$ cat config.mk
export PLATFORM = asap7
export DESIGN_NAME = prm_edge_mask_scan
export DESIGN_NICKNAME = d
export VERILOG_FILES = /design/src/rtl/prm_edge_mask_scan.sv
export SDC_FILE = /design/constraint.sdc
export NUM_CORES = 1
export LEC_CHECK = 0
export BUFFER_PORTS_ARGS = -buffer_cell BUFx2_ASAP7_75t_R
export CAP_MARGIN = 30
export CORE_ASPECT_RATIO = 1.2
export CORE_MARGIN = 2.5
export CORE_UTILIZATION = 50
export CORNER = BC
export CTS_CLUSTER_DIAMETER = 25
export DETAILED_ROUTE_END_ITERATION = 8
export PLACE_DENSITY = 0.72
export SYNTH_ARGS = -nofsm -noshare
export SYNTH_HDL_FRONTEND = slang
export SYNTH_SLANG_ARGS = --single-unit
export TNS_END_PERCENT = 50
$ cat constraint.sdc
# times in ps, capacitances in fF
create_clock -name clk -period 525 [get_ports clk]
set_input_delay 131.25 -clock clk [delete_from_list [all_inputs] [get_ports clk]]
set_output_delay 131.25 -clock clk [all_outputs]
set_load 5 [all_outputs]
$ cat src/rtl/prm_edge_mask_scan.sv
// Sweeps an edge-index range through a PRM obstacle checker and packs the mask bits into output words.
// Optional build macro PRM_SCAN_POPCNT_EN adds blocked_cnt (count of 1 mask bits delivered this sweep).
module prm_edge_mask_scan #(
    parameter int IDX_W   = 15,
    parameter int WORD_W  = 32,
    parameter int CHK_LAT = 0
) (
    input  logic              clk,
    input  logic              rst_n,
    input  logic              start,
    input  logic              abort,
    input  logic [IDX_W-1:0]  start_idx,
    input  logic [IDX_W-1:0]  end_idx,
    output logic              busy,
    output logic              done,
    output logic              err,
    output logic [IDX_W-1:0]  chk_query,
    input  logic              chk_mask,
    output logic [WORD_W-1:0] out_data,
    output logic              out_valid,
    input  logic              out_ready,
    output logic              out_last
`ifdef PRM_SCAN_POPCNT_EN
    ,
    output logic [IDX_W:0]    blocked_cnt
`endif
);

    localparam int                FILL_W    = $clog2(WORD_W) + 1;
    localparam logic [FILL_W-1:0] FILL_FULL = FILL_W'(WORD_W);
    localparam logic [FILL_W-1:0] FILL_ONE  = FILL_W'(1);
    localparam logic [IDX_W:0]    IDX_ONE   = (IDX_W+1)'(1);

    typedef enum logic [2:0] {
        S_IDLE  = 3'd0,
        S_ISSUE = 3'd1,
        S_DRAIN = 3'd2,
        S_FLUSH = 3'd3,
        S_DONE  = 3'd4
    } state_t;

    state_t              state_r, state_nxt_s;
    logic [IDX_W:0]      idx_r, end_r;
    logic [FILL_W-1:0]   fill_r, inflight_r;
    logic [WORD_W-1:0]   pack_r, out_data_r;
    logic                out_valid_r, out_last_r, err_r, busy_r, done_r;
    logic                busy_nxt_s, done_nxt_s;
    logic                range_err_s, out_free_s, xfer_s, last_s, stall_s;
    logic                issue_s, issue_last_s, arrive_s;
    logic [FILL_W:0]     pending_s;

    assign range_err_s  = (end_idx < start_idx);
    assign out_free_s   = !out_valid_r || out_ready;
    assign pending_s    = {1'b0, fill_r} + {1'b0, inflight_r};
    // Hold issuing once every free pack slot is spoken for and the output word cannot leave
    assign stall_s      = out_valid_r && !out_ready && (pending_s >= {1'b0, FILL_FULL});
    assign issue_s      = (state_r == S_ISSUE) && !stall_s && !abort;
    assign issue_last_s = issue_s && (idx_r == end_r);
    // A word is final once no more queries can be issued and nothing is still returning
    assign last_s       = (state_r != S_ISSUE) && (inflight_r == '0);
    assign xfer_s       = out_free_s && ((fill_r == FILL_FULL) ||
                                         ((state_r == S_FLUSH) && (fill_r != '0)));
    assign chk_query    = idx_r[IDX_W-1:0];

    generate
        if (CHK_LAT == 0) begin : g_comb_chk
            assign arrive_s = issue_s;
        end else begin : g_pipe_chk
            logic [CHK_LAT-1:0] pipe_r;
            // Tag each issued query so its result is captured CHK_LAT cycles later
            always_ff @(posedge clk or negedge rst_n) begin
                if (!rst_n) begin
                    pipe_r <= '0;
                end else if (abort) begin
                    pipe_r <= '0;
                end else begin
                    pipe_r[0] <= issue_s;
                    for (int i = 1; i < CHK_LAT; i++) begin
                        pipe_r[i] <= pipe_r[i-1];
                    end
                end
            end
            assign arrive_s = pipe_r[CHK_LAT-1];
        end
    endgenerate

    // State register with registered status outputs
    always_ff @(posedge clk or negedge rst_n) begin
        if (!rst_n) begin
            state_r <= S_IDLE;
            busy_r  <= 1'b0;
            done_r  <= 1'b0;
        end else begin
            state_r <= state_nxt_s;
            busy_r  <= busy_nxt_s;
            done_r  <= done_nxt_s;
        end
    end

    // Next-state decode; abort overrides everything
    always_comb begin
        state_nxt_s = state_r;
        if (abort) begin
            state_nxt_s = S_IDLE;
        end else begin
            case (state_r)
                S_IDLE: begin
                    if (start) state_nxt_s = range_err_s ? S_DONE : S_ISSUE;
                    else       state_nxt_s = S_IDLE;
                end
                S_ISSUE: begin
                    if (issue_last_s) state_nxt_s = S_DRAIN;
                    else              state_nxt_s = S_ISSUE;
                end
                S_DRAIN: begin
                    if (inflight_r == '0) state_nxt_s = S_FLUSH;
                    else                  state_nxt_s = S_DRAIN;
                end
                S_FLUSH: begin
                    if ((out_valid_r && out_last_r && out_ready) ||
                        ((fill_r == '0) && !out_valid_r)) state_nxt_s = S_DONE;
                    else                                   state_nxt_s = S_FLUSH;
                end
                S_DONE:  state_nxt_s = S_IDLE;
                default: state_nxt_s = S_IDLE;
            endcase
        end
    end

    // Status output decode from the upcoming state
    always_comb begin
        busy_nxt_s = (state_nxt_s != S_IDLE);
        done_nxt_s = (state_nxt_s == S_DONE);
    end

    // Index counter, result packing and the output word register
    always_ff @(posedge clk or negedge rst_n) begin
        if (!rst_n) begin
            idx_r       <= '0;
            end_r       <= '0;
            fill_r      <= '0;
            inflight_r  <= '0;
            pack_r      <= '0;
            out_data_r  <= '0;
            out_valid_r <= 1'b0;
            out_last_r  <= 1'b0;
            err_r       <= 1'b0;
        end else if (abort) begin
            fill_r      <= '0;
            inflight_r  <= '0;
            pack_r      <= '0;
            out_valid_r <= 1'b0;
            out_last_r  <= 1'b0;
        end else if ((state_r == S_IDLE) && start) begin
            idx_r      <= {1'b0, start_idx};
            end_r      <= {1'b0, end_idx};
            err_r      <= range_err_s;
            fill_r     <= '0;
            inflight_r <= '0;
            pack_r     <= '0;
        end else begin
            if (issue_s) idx_r <= idx_r + IDX_ONE;
            case ({issue_s, arrive_s})
                2'b10:   inflight_r <= inflight_r + FILL_ONE;
                2'b01:   inflight_r <= inflight_r - FILL_ONE;
                default: inflight_r <= inflight_r;
            endcase
            // A result arriving with the transfer starts the next word at bit 0
            if (xfer_s) begin
                pack_r <= arrive_s ? {{(WORD_W-1){1'b0}}, chk_mask} : '0;
                fill_r <= arrive_s ? FILL_ONE : '0;
            end else if (arrive_s) begin
                pack_r[fill_r[FILL_W-2:0]] <= chk_mask;
                fill_r                     <= fill_r + FILL_ONE;
            end
            if (xfer_s) begin
                out_data_r  <= pack_r;
                out_valid_r <= 1'b1;
                out_last_r  <= last_s;
            end else if (out_valid_r && out_ready) begin
                out_valid_r <= 1'b0;
                out_last_r  <= 1'b0;
            end
        end
    end

`ifdef PRM_SCAN_POPCNT_EN
    function automatic logic [FILL_W-1:0] count_ones(input logic [WORD_W-1:0] v);
        logic [FILL_W-1:0] c;
        c = '0;
        for (int i = 0; i < WORD_W; i++) begin
            c = c + {{(FILL_W-1){1'b0}}, v[i]};
        end
        return c;
    endfunction

    logic [IDX_W:0] blocked_cnt_r;

    // Count only delivered words so pad bits and aborted results never contribute
    always_ff @(posedge clk or negedge rst_n) begin
        if (!rst_n) begin
            blocked_cnt_r <= '0;
        end else if (abort) begin
            blocked_cnt_r <= blocked_cnt_r;
        end else if ((state_r == S_IDLE) && start) begin
            blocked_cnt_r <= '0;
        end else if (out_valid_r && out_ready) begin
            blocked_cnt_r <= blocked_cnt_r + {{(IDX_W+1-FILL_W){1'b0}}, count_ones(out_data_r)};
        end else begin
            blocked_cnt_r <= blocked_cnt_r;
        end
    end

    assign blocked_cnt = blocked_cnt_r;
`endif

    assign busy      = busy_r;
    assign done      = done_r;
    assign err       = err_r;
    assign out_data  = out_data_r;
    assign out_valid = out_valid_r;
    assign out_last  = out_last_r;

endmodule

==> results of run 1 <==
[power by group]
part / switching (mW) / internal, mW / total [mW]
clock: 0.140 / 0.284 / 0.424
combinational: 0.142 / 0.113 / 0.255
sequential: 0.0365 / 0.268 / 0.305
total: 0.319 / 0.665 / 0.984
[worst register-to-register path, stage by stage, from the launching register on]
cell         delay (ps)
DFFASRHQNx1          72
NAND2x1              34
OR2x2                29
OR3x1                16
AO21x1               35
AND3x1               70
BUFx3                43
AND3x1               26
[worst min path at each step]
| stage | start | endpoint | slack (ps) | cells after the start |
|---|---|---|---|---|
| 2_1_floorplan | inflight_r[5] | inflight_r[5] | 41 | 1 |
| 3_3_place_gp | inflight_r[5] | inflight_r[5] | 43 | 1 |
| 3_5_place_dp | inflight_r[5] | inflight_r[5] | 44 | 1 |
| 4_1_cts | inflight_r[5] | inflight_r[5] | 44 | 1 |
| 5_1_grt | inflight_r[5] | inflight_r[5] | 46 | 1 |
| 6_report | inflight_r[5] | inflight_r[5] | 45 | 1 |
[cells by family (layout without fill, tap and decap cells)]
group | count (synthesis) | count (layout) | share of synthesized area, %
buffers and inverters | 146 | 213 | 8.75
adder cells (fa/ha/maj) | 3 | 3 | 0.423
flip-flops | 114 | 114 | 46.5
other | 1 | 114 | 0.0470
AO/OA/AOI/OAI | 164 | 164 | 19.6
XOR/XNOR | 20 | 20 | 3.45
AND/OR/NAND/NOR | 218 | 218 | 21.2
[placed cells by master (no fill, tap or decap), types with 2 or more instances in the layout]
cell / n
BUFx10: 16
XOR2x2: 15
AO221x1: 2
MAJx2: 3
AOI22x1: 4
OA21x2: 45
AO22x1: 7
BUFx2: 88
AND3x1: 45
NAND2x1: 51
AOI21x1: 6
AND2x2: 10
OR4x1: 17
TIEHIx1: 114
AO32x1: 9
DFFASRHQNx1: 114
INVx4: 2
INVx3: 3
OR2x2: 9
OA211x2: 12
INVx1: 88
OAI22x1: 5
OR3x1: 51
BUFx8: 4
AOI211x1: 2
BUFx3: 5
NOR3x1: 4
BUFx12: 5
AO21x1: 33
XNOR2x2: 5
OAI21x1: 36
NOR2x1: 26
[layout make-up]
type	instances	area (sq um)
Clock buffer	27	5.31
Clock inverter	5	0.394
Fill cell	972	70.8
Inverter	88	3.85
Multi-Input combinational cell	405	41.6
Sequential cell	114	43.2
Tap cell	108	3.15
Tie cell	114	4.99
Timing Repair Buffer	93	6.93
[layer usage]
layer	wire, microns	vias to the layer above	part of all wire, %	track usage, %
M5	66	0	3.4	2.16
M2	626	3592	33	12.7
M6	0	0	0	0
M4	227	59	12	3.59
M3	1000	355	52	14.6
M7	0	-	0	0
M1	-	2450	-	-
[through the flow]
step	instance area [sq um]	std cells	power [mW]	setup WS, ps
6_report	109	954	0.984	172
5_1_grt	109	954	1.01	169
4_1_cts	109	954	0.989	182
3_5_place_dp	104	922	0.565	124
3_3_place_gp	104	922	0.562	126
2_1_floorplan	97.9	779	0.520	223
[state kept, by name, indices dropped and copies added, names as in the netlist]
signal / flops
end_r: 15
done: 1
state_r: 2
err: 1
out_valid: 1
busy: 1
inflight_r: 6
out_last: 1
out_data: 32
idx_r: 16
fill_r: 6
pack_r: 32
==> flow_summary_export.csv, run 1 <==
group,metric,value,unit
floorplan,initial_core_util,51.6,%
logic_synthesis,synth_top_area_cell,"DFFASRHQNx1",
timing,relSlewSlack,44.2,%
logic_synthesis,yosysTopAreaCellShare,46.5,%
final_layout,diodes,0,
place,place_hpwl,1480,microns
timing,hold_viol,0,
floorplan,core-area,180,sq um
timing,skew,3.70,ps
global_routing,track_usage,6.78,%
place,gp_congestion,0.559,
worst_setup_path,end_kind,"flop",
worst_setup_path,ff2ff_path_depth,7,
worst_setup_path,r2r_end,"pack_r[15]",
logic_synthesis,ys_seq_area_share,46.5,%
run_status,status,"completed",
logic_synthesis,synth_flop_cell,"DFFASRHQNx1",
worst_setup_path,path_cells,"BUFx2, INVx1, OR4x1, NAND2x1, BUFx3, NOR2x2, BUFx3, NAND2x1, OA21x2",
global_routing,grt_pass1_wl,3030,microns
logic_synthesis,syn_area,93.0,sq um
logic_synthesis,synth_area_leaders,"DFFASRHQNx1 (46%), OA21x2 (4.9%), NAND2x1 (4.8%)",
floorplan,die_h,19.9,microns
clocking,cts_tree,"built",
clocking,cts.hold.buffers_added,0,
clocking,clock_sinks,114,
clocking,postCtsSetupBuffers,0,
worst_setup_path,critPathCapture,"out_data[7]",
timing,totalNegativeSetupSlack,0,ps
worst_setup_path,cp_max_fo,25,
run,cap_violations,0,
pwr,peakVddDrop,2650,uV
pwr,leakagePower,52.5,nW
floorplan,fp.dieW,17.4,microns
logic_synthesis,synth_cell_types,35,
timing,worst_slew_pin_slew,178,ps
detailed_routing,ant_nets,0,
detailed_routing,initialDrtViolationCount,175,
timing,max_freq,2840,MHz
clocking,cts.clk_slew.worst_paths,10,ps
final_layout,fin_nets,869,
clocking,cts_resized,0,
worst_setup_path,reg2reg_slack,184,ps
hold_path,worstHoldPathType,"reg -> reg",
worst_setup_path,startpoint,"start",
global_routing,grt_overflow,0,
detailed_routing,via_count,6456,
floorplan,fp-row-count,54,
worst_setup_path,startpoint_type,"input pin",
final_layout,area_delta_synth_final,17.7,%
clocking,cts_buffers,17,
timing,finalSetupViolCount,0,
logic_synthesis,ys_ff_latch,114,
worst_setup_path,cp_top_family,"simple AND/OR/NAND/NOR gates",
floorplan,io_pins,88,
floorplan,dieArea,348,sq um
detailed_routing,routed_wl,1920,microns
logic_synthesis,ys_warn_count,1,
logic_synthesis,syn-instance-count,666,
detailed_routing,via_per_inst,6.77,
worst_setup_path,regToRegStartpoint,"fill_r[3]",
detailed_routing,dr.pass1.iters,4,
logic_synthesis,async_flop_share,100,%
logic_synthesis,syn_avg_cell_area,0.140,sq um
logic_synthesis,synth_common_cells,"DFFASRHQNx1 (114), INVx1 (88), BUFx2 (56)",
worst_setup_path,slowest_delay,67,ps
final_layout,postLayoutCoreUtil,60.7,%
worst_setup_path,path_class,"in -> reg",
place,io_buffers,87,
clocking,clk_path_buf_depth,2,
detailed_routing,drc_errors,0,
pwr,p_per_area,8990,mW/mm^2
logic_synthesis,yosysMostFrequentCell,"DFFASRHQNx1",
timing,rsz0062_at_grt,"false",
global_routing,grt_pass1_vias,6046,
worst_setup_path,cp_num_cells,9,
detailed_routing,drt-wirelength-per-cell,2.01,microns
timing,drv_slew,0,
timing,holdWs,44.8,ps
clocking,htree_levels,4,
timing,period_share,67.1,%
final_layout,drive_above_1_share,26.8,%
worst_setup_path,cp.arrival,395,ps
clocking,clockRootBuffer,"BUFx4",
worst_setup_path,path_buf_inv,4,
worst_setup_path,crit_required,568,ps
worst_setup_path,worst_path_max_delay_cell,"OR4x1",
timing,min_period,353,ps
global_routing,grt_start_max_net_pins,66,
clocking,insertion_delay,62,ps
(Power assumes the default switching activity.)
==> inputs of run 2 (changes only) <==
--- a/config.mk
+++ b/config.mk
@@ -13,7 +13,7 @@
 export CORNER = BC
 export CTS_CLUSTER_DIAMETER = 25
 export DETAILED_ROUTE_END_ITERATION = 8
-export PLACE_DENSITY = 0.72
+export PLACE_DENSITY = 0.75
 export SYNTH_ARGS = -nofsm -noshare
 export SYNTH_HDL_FRONTEND = slang
 export SYNTH_SLANG_ARGS = --single-unit
==> constraint.sdc (replaced) <==
# times in ps, capacitances in fF
create_clock -name clk -period 295 [get_ports clk]
set_input_delay 73.75 -clock clk [delete_from_list [all_inputs] [get_ports clk]]
set_output_delay 73.75 -clock clk [all_outputs]
set_load 5 [all_outputs]
==> run 2 against run 1 <==
Net effect:
- cell count grew 1.9%
- sequential power grew 75%
- worst hold slack lost 20 ps
- via count grew 1.5%
- highest routed layer unchanged
==> flow_summary_export.csv, run 2 (synthesis results as in run 1) <==
group,metric,value,unit
run_status,status,"completed",
clocking,insertion_delay,64,ps
clocking,htree_levels,4,
worst_setup_path,path_class,"reg -> reg",
detailed_routing,ant_nets,0,
pwr,p_per_area,15800,mW/mm^2
timing,min_period,281,ps
floorplan,die_h,19.9,microns
timing,period_share,95.2,%
floorplan,io_pins,88,
hold_path,worstHoldPathType,"in -> async",
pwr,power,1.76,mW
worst_setup_path,end_kind,"flop",
pwr,leakagePower,54.6,nW
place,gp_congestion,0.551,
timing,hold_viol,0,
place,place_hpwl,1500,microns
worst_setup_path,cp.arrival,326,ps
floorplan,fp.dieW,17.4,microns
detailed_routing,dr.pass1.iters,4,
final_layout,drive_above_1_share,28.4,%
final_layout,layoutNonFillerInstCount,972,
worst_setup_path,startpoint_type,"flop",
timing,totalNegativeSetupSlack,0,ps
worst_setup_path,cp_max_fo,5,
global_routing,grt_pass1_wl,3140,microns
final_layout,most-common-layout-cells,"DFFASRHQNx1 (114), TIEHIx1 (114), BUFx2 (90)",
timing,drv_slew,0,
final_layout,diodes,0,
clocking,clock_sinks,114,
timing,holdWs,24.4,ps
clocking,clockRootBuffer,"BUFx4",
clocking,cts.clk_slew.worst_paths,11,ps
detailed_routing,initialDrtViolationCount,169,
global_routing,grt_pass1_vias,6186,
detailed_routing,routed_wl,1970,microns
clocking,cts_buffers,17,
worst_setup_path,crit_required,340,ps
floorplan,initial_core_util,51.6,%
timing,worst_slew_pin_slew,205,ps
floorplan,core-area,180,sq um
run,cap_violations,0,
floorplan,dieArea,348,sq um
clocking,postCtsSetupBuffers,0,
detailed_routing,via_per_inst,6.74,
place,dp.cells,940,
pwr,peakVddDrop,5320,uV
floorplan,fp-row-count,54,
detailed_routing,drc_errors,0,
final_layout,fin_area,111,sq um
clocking,cts_tree,"built",
place,place_area,105,sq um
timing,relSlewSlack,36.1,%
detailed_routing,drt-wirelength-per-cell,2.03,microns
global_routing,grt_start_max_net_pins,115,
final_layout,area_delta_synth_final,19.3,%
detailed_routing,via_count,6551,
place,io_buffers,87,
clocking,cts_resized,0,
final_layout,fin_nets,887,
timing,max_freq,3560,MHz
timing,rsz0062_at_grt,"false",
clocking,clk_path_buf_depth,2,
global_routing,track_usage,7.00,%
clocking,cts.hold.buffers_added,0,
global_routing,grt_overflow,0,
timing,finalSetupViolCount,0,
timing,skew,7.31,ps
run 2: worst paths after layout:
path,cells past startpoint,slack (ps),end,startpoint
max in group asynchronous,2,198,end_r[5],rst_n
worst min register to register,1,45,inflight_r[5],inflight_r[5]
min in group clk,2,25,end_r[1],end_idx[1]
worst min-delay path,2,24,out_data[4],rst_n
worst max-delay path,7,14,idx_r[15],idx_r[3]
worst max register to register,7,14,idx_r[15],idx_r[3]
run 2: layout make-up:
| type | count | area (sq um) |
|---|---|---|
| clock buffer | 27 | 5.22 |
| clock inverter | 5 | 0.394 |
| fill | 920 | 69.3 |
| inverter | 88 | 3.85 |
| multi-input combinational | 405 | 41.6 |
| sequential | 114 | 43.2 |
| tap | 108 | 3.15 |
| tie | 114 | 4.99 |
| timing repair buffer | 111 | 8.50 |
run 2: per-stage QoR:
stage	setup slack, ps	utilization [%]
floorplan	13.3	-
global placement	25.1	58.4
detailed placement	21.9	58.4
CTS	18.1	61.5
global route	11.4	61.5
finish	14.2	61.5
run 2: worst max-delay path, stage by stage (launching register included):
cell         delay [ps]
DFFASRHQNx1          47
OR4x1                32
OR4x1                37
OR4x1                40
OR4x1                32
OR4x1                33
XOR2x2               27
AND2x2               14
run 2: metal layers:
metal | vias up | track usage [%] | wire, microns
M3 | 384 | 15.2 | 1040
M6 | 0 | 0 | 0
M2 | 3619 | 13.6 | 634
M5 | 0 | 1.95 | 66
M1 | 2486 | - | -
M4 | 62 | 3.29 | 228
M7 | - | 0 | 0
run 2: where the power goes:
part,internal [mW],leakage [nW],switching [mW]
combinational,0.208,37.3,0.264
sequential,0.478,12.1,0.0549
clock,0.501,5.21,0.251
==> inputs of run 3 (changes only) <==
--- a/config.mk
+++ b/config.mk
@@ -9,11 +9,11 @@
 export CAP_MARGIN = 30
 export CORE_ASPECT_RATIO = 1.2
 export CORE_MARGIN = 2.5
-export CORE_UTILIZATION = 50
+export CORE_UTILIZATION = 53
 export CORNER = BC
 export CTS_CLUSTER_DIAMETER = 25
 export DETAILED_ROUTE_END_ITERATION = 8
-export PLACE_DENSITY = 0.75
+export PLACE_DENSITY = 0.78
 export SYNTH_ARGS = -nofsm -noshare
 export SYNTH_HDL_FRONTEND = slang
 export SYNTH_SLANG_ARGS = --single-unit
==> run 3 against run 2 <==
Net effect:
- worst setup slack better by 1.1 ps
- power is 0.24% lower
- die area is 4.2% lower
- register-to-register slack hardly changed
- clock skew is 3.9 ps lower
- flip-flop and latch count stayed put
- cell area is 0.13% higher
- cell count is 0.41% lower
- via count is 0.79% higher
==> flow_summary_export.csv, run 3 (synthesis results as in run 1) <==
group,metric,value,unit
run_status,status,"completed",
worst_setup_path,startpoint,"idx_r[3]",
final_layout,area_delta_synth_final,19.5,%
detailed_routing,via_count,6603,
place,io_buffers,87,
worst_setup_path,path_class,"reg -> reg",
place,pre_cts_ws,21.4,ps
global_routing,grt_pass1_vias,6285,
floorplan,fp-row-count,52,
clocking,cts.hold.buffers_added,0,
timing,period_share,94.8,%
worst_setup_path,slowest_delay,48,ps
floorplan,die_h,19.5,microns
final_layout,fin_area,111,sq um
place,gp_congestion,0.559,
floorplan,core-area,169,sq um
worst_setup_path,path_cells,"OR4x1, OR4x1, OR4x1, OR4x1, OR4x1, XOR2x2, AND2x2",
clocking,clockRootBuffer,"BUFx4",
timing,min_period,280,ps
timing,totalNegativeSetupSlack,0,ps
global_routing,grt_overflow,0,
pwr,leakagePower,55.1,nW
worst_setup_path,regToRegStartpoint,"idx_r[3]",
timing,rsz0062_at_grt,"false",
floorplan,fp.dieW,17.1,microns
timing,holdWs,25.5,ps
final_layout,fin_nets,888,
detailed_routing,wl_m2,637,microns
detailed_routing,dr_wl_m3,1080,microns
worst_setup_path,cp.arrival,326,ps
global_routing,track_usage,7.34,%
clocking,cts_resized,0,
global_routing,grt_start_max_net_pins,82,
clocking,cts_buffers,17,
timing,drv_slew,0,
timing,finalSetupViolCount,0,
detailed_routing,initialDrtViolationCount,209,
hold_path,worstHoldPathType,"in -> reg",
detailed_routing,drt-wirelength-per-cell,2.05,microns
final_layout,diodes,0,
worst_setup_path,path_common_cell,"OR4x1",
worst_setup_path,end_kind,"flop",
floorplan,io_pins,88,
worst_setup_path,startpoint_type,"flop",
timing,worst_slew_pin_slew,150,ps
final_layout,n_fill_cell,868,
detailed_routing,dr.pass1.iters,4,
place,place_area,106,sq um
timing,hold_viol,0,
clocking,clk_path_buf_depth,2,
worst_setup_path,cp_max_fo,5,
detailed_routing,drc_errors,0,
worst_setup_path,crit_required,341,ps
clocking,postCtsSetupBuffers,0,
detailed_routing,wl_m4,221,microns
final_layout,drive_above_1_share,28.4,%
hold_path,hold_start,"end_idx[2]",
floorplan,initial_core_util,55.0,%
clocking,cts.clk_slew.worst_paths,11,ps
run,cap_violations,0,
detailed_routing,routed_wl,1990,microns
clocking,cts_tree,"built",
timing,max_freq,3580,MHz
clocking,htree_levels,4,
detailed_routing,via_per_inst,6.82,
place,place_hpwl,1500,microns
timing,setup_ws,15.3,ps
clocking,clock_sinks,114,
final_layout,most-common-layout-cells,"DFFASRHQNx1 (114), TIEHIx1 (114), BUFx2 (89)",
pwr,peakVddDrop,4980,uV
worst_setup_path,worst_path_max_delay_cell,"DFFASRHQNx1",
final_layout,multiInputGateArea,41.6,sq um
timing,skew,3.44,ps
pwr,p_per_area,15800,mW/mm^2
clocking,insertion_delay,62,ps
detailed_routing,ant_nets,0,
global_routing,grt_pass1_wl,3140,microns
timing,relSlewSlack,53.1,%
final_layout,seq_area,43.2,sq um
floorplan,dieArea,333,sq um
==> run 3: changes by cell type in the layout (fill, tap and decap cells not counted) <==
cell and delta:
INVx4 -1, BUFx2 -1, BUFx6f +4, INVx5 +1, BUFx3 -3
==> run 3: critical path, delay by kind of cell (launching register included) <==
kind / cells / cell delay (ps)
flip-flops: 1 / 48
AND/OR/NAND/NOR: 6 / 188
XOR/XNOR: 1 / 27
==> run 3: layout make-up <==
class,count,area share (%)
multi-input combinational,405,37.5
tap,104,2.73
sequential,114,38.9
tie,114,4.49
clock inverter,5,0.367
clock buffer,26,4.63
inverter,88,3.46
timing repair buffer,112,7.94
==> run 3: path summary, 6_finish.rpt <==
check | endpoint | slack [ps] | cells after the start
max | idx_r[15] | 15 | 7
min | end_r[2] | 25 | 2
max reg2reg | idx_r[15] | 15 | 7
min reg2reg | inflight_r[5] | 45 | 1
max in group asynchronous | idx_r[3] | 216 | 2
min in group asynchronous | out_data[5] | 26 | 2
==> run 3: power by group <==
group | switching (mW) | total [mW] | internal [mW]
Sequential | 0.0549 | 0.533 | 0.478
Clock | 0.248 | 0.744 | 0.496
Combinational | 0.267 | 0.476 | 0.209
==> run 3: routing by layer <==
layer  global-route usage [%]  up-vias  part of all wire [%]
M5                       1.86        0                   2.5
M7                          0        -                     0
M4                       3.81       57                    11
M3                       16.0      368                    54
M2                       13.9     3691                    32
M1                          -     2487                     -
M6                          0        0                     0
==> run 3: stage by stage <==
step,utilization (%),power [mW],std cells
after floorplan,-,0.925,779
after global placement,62.4,1.01,937
after detailed placement,62.4,1.02,937
after CTS,65.7,1.76,968
after global routing,65.7,1.81,968
final,65.7,1.75,968
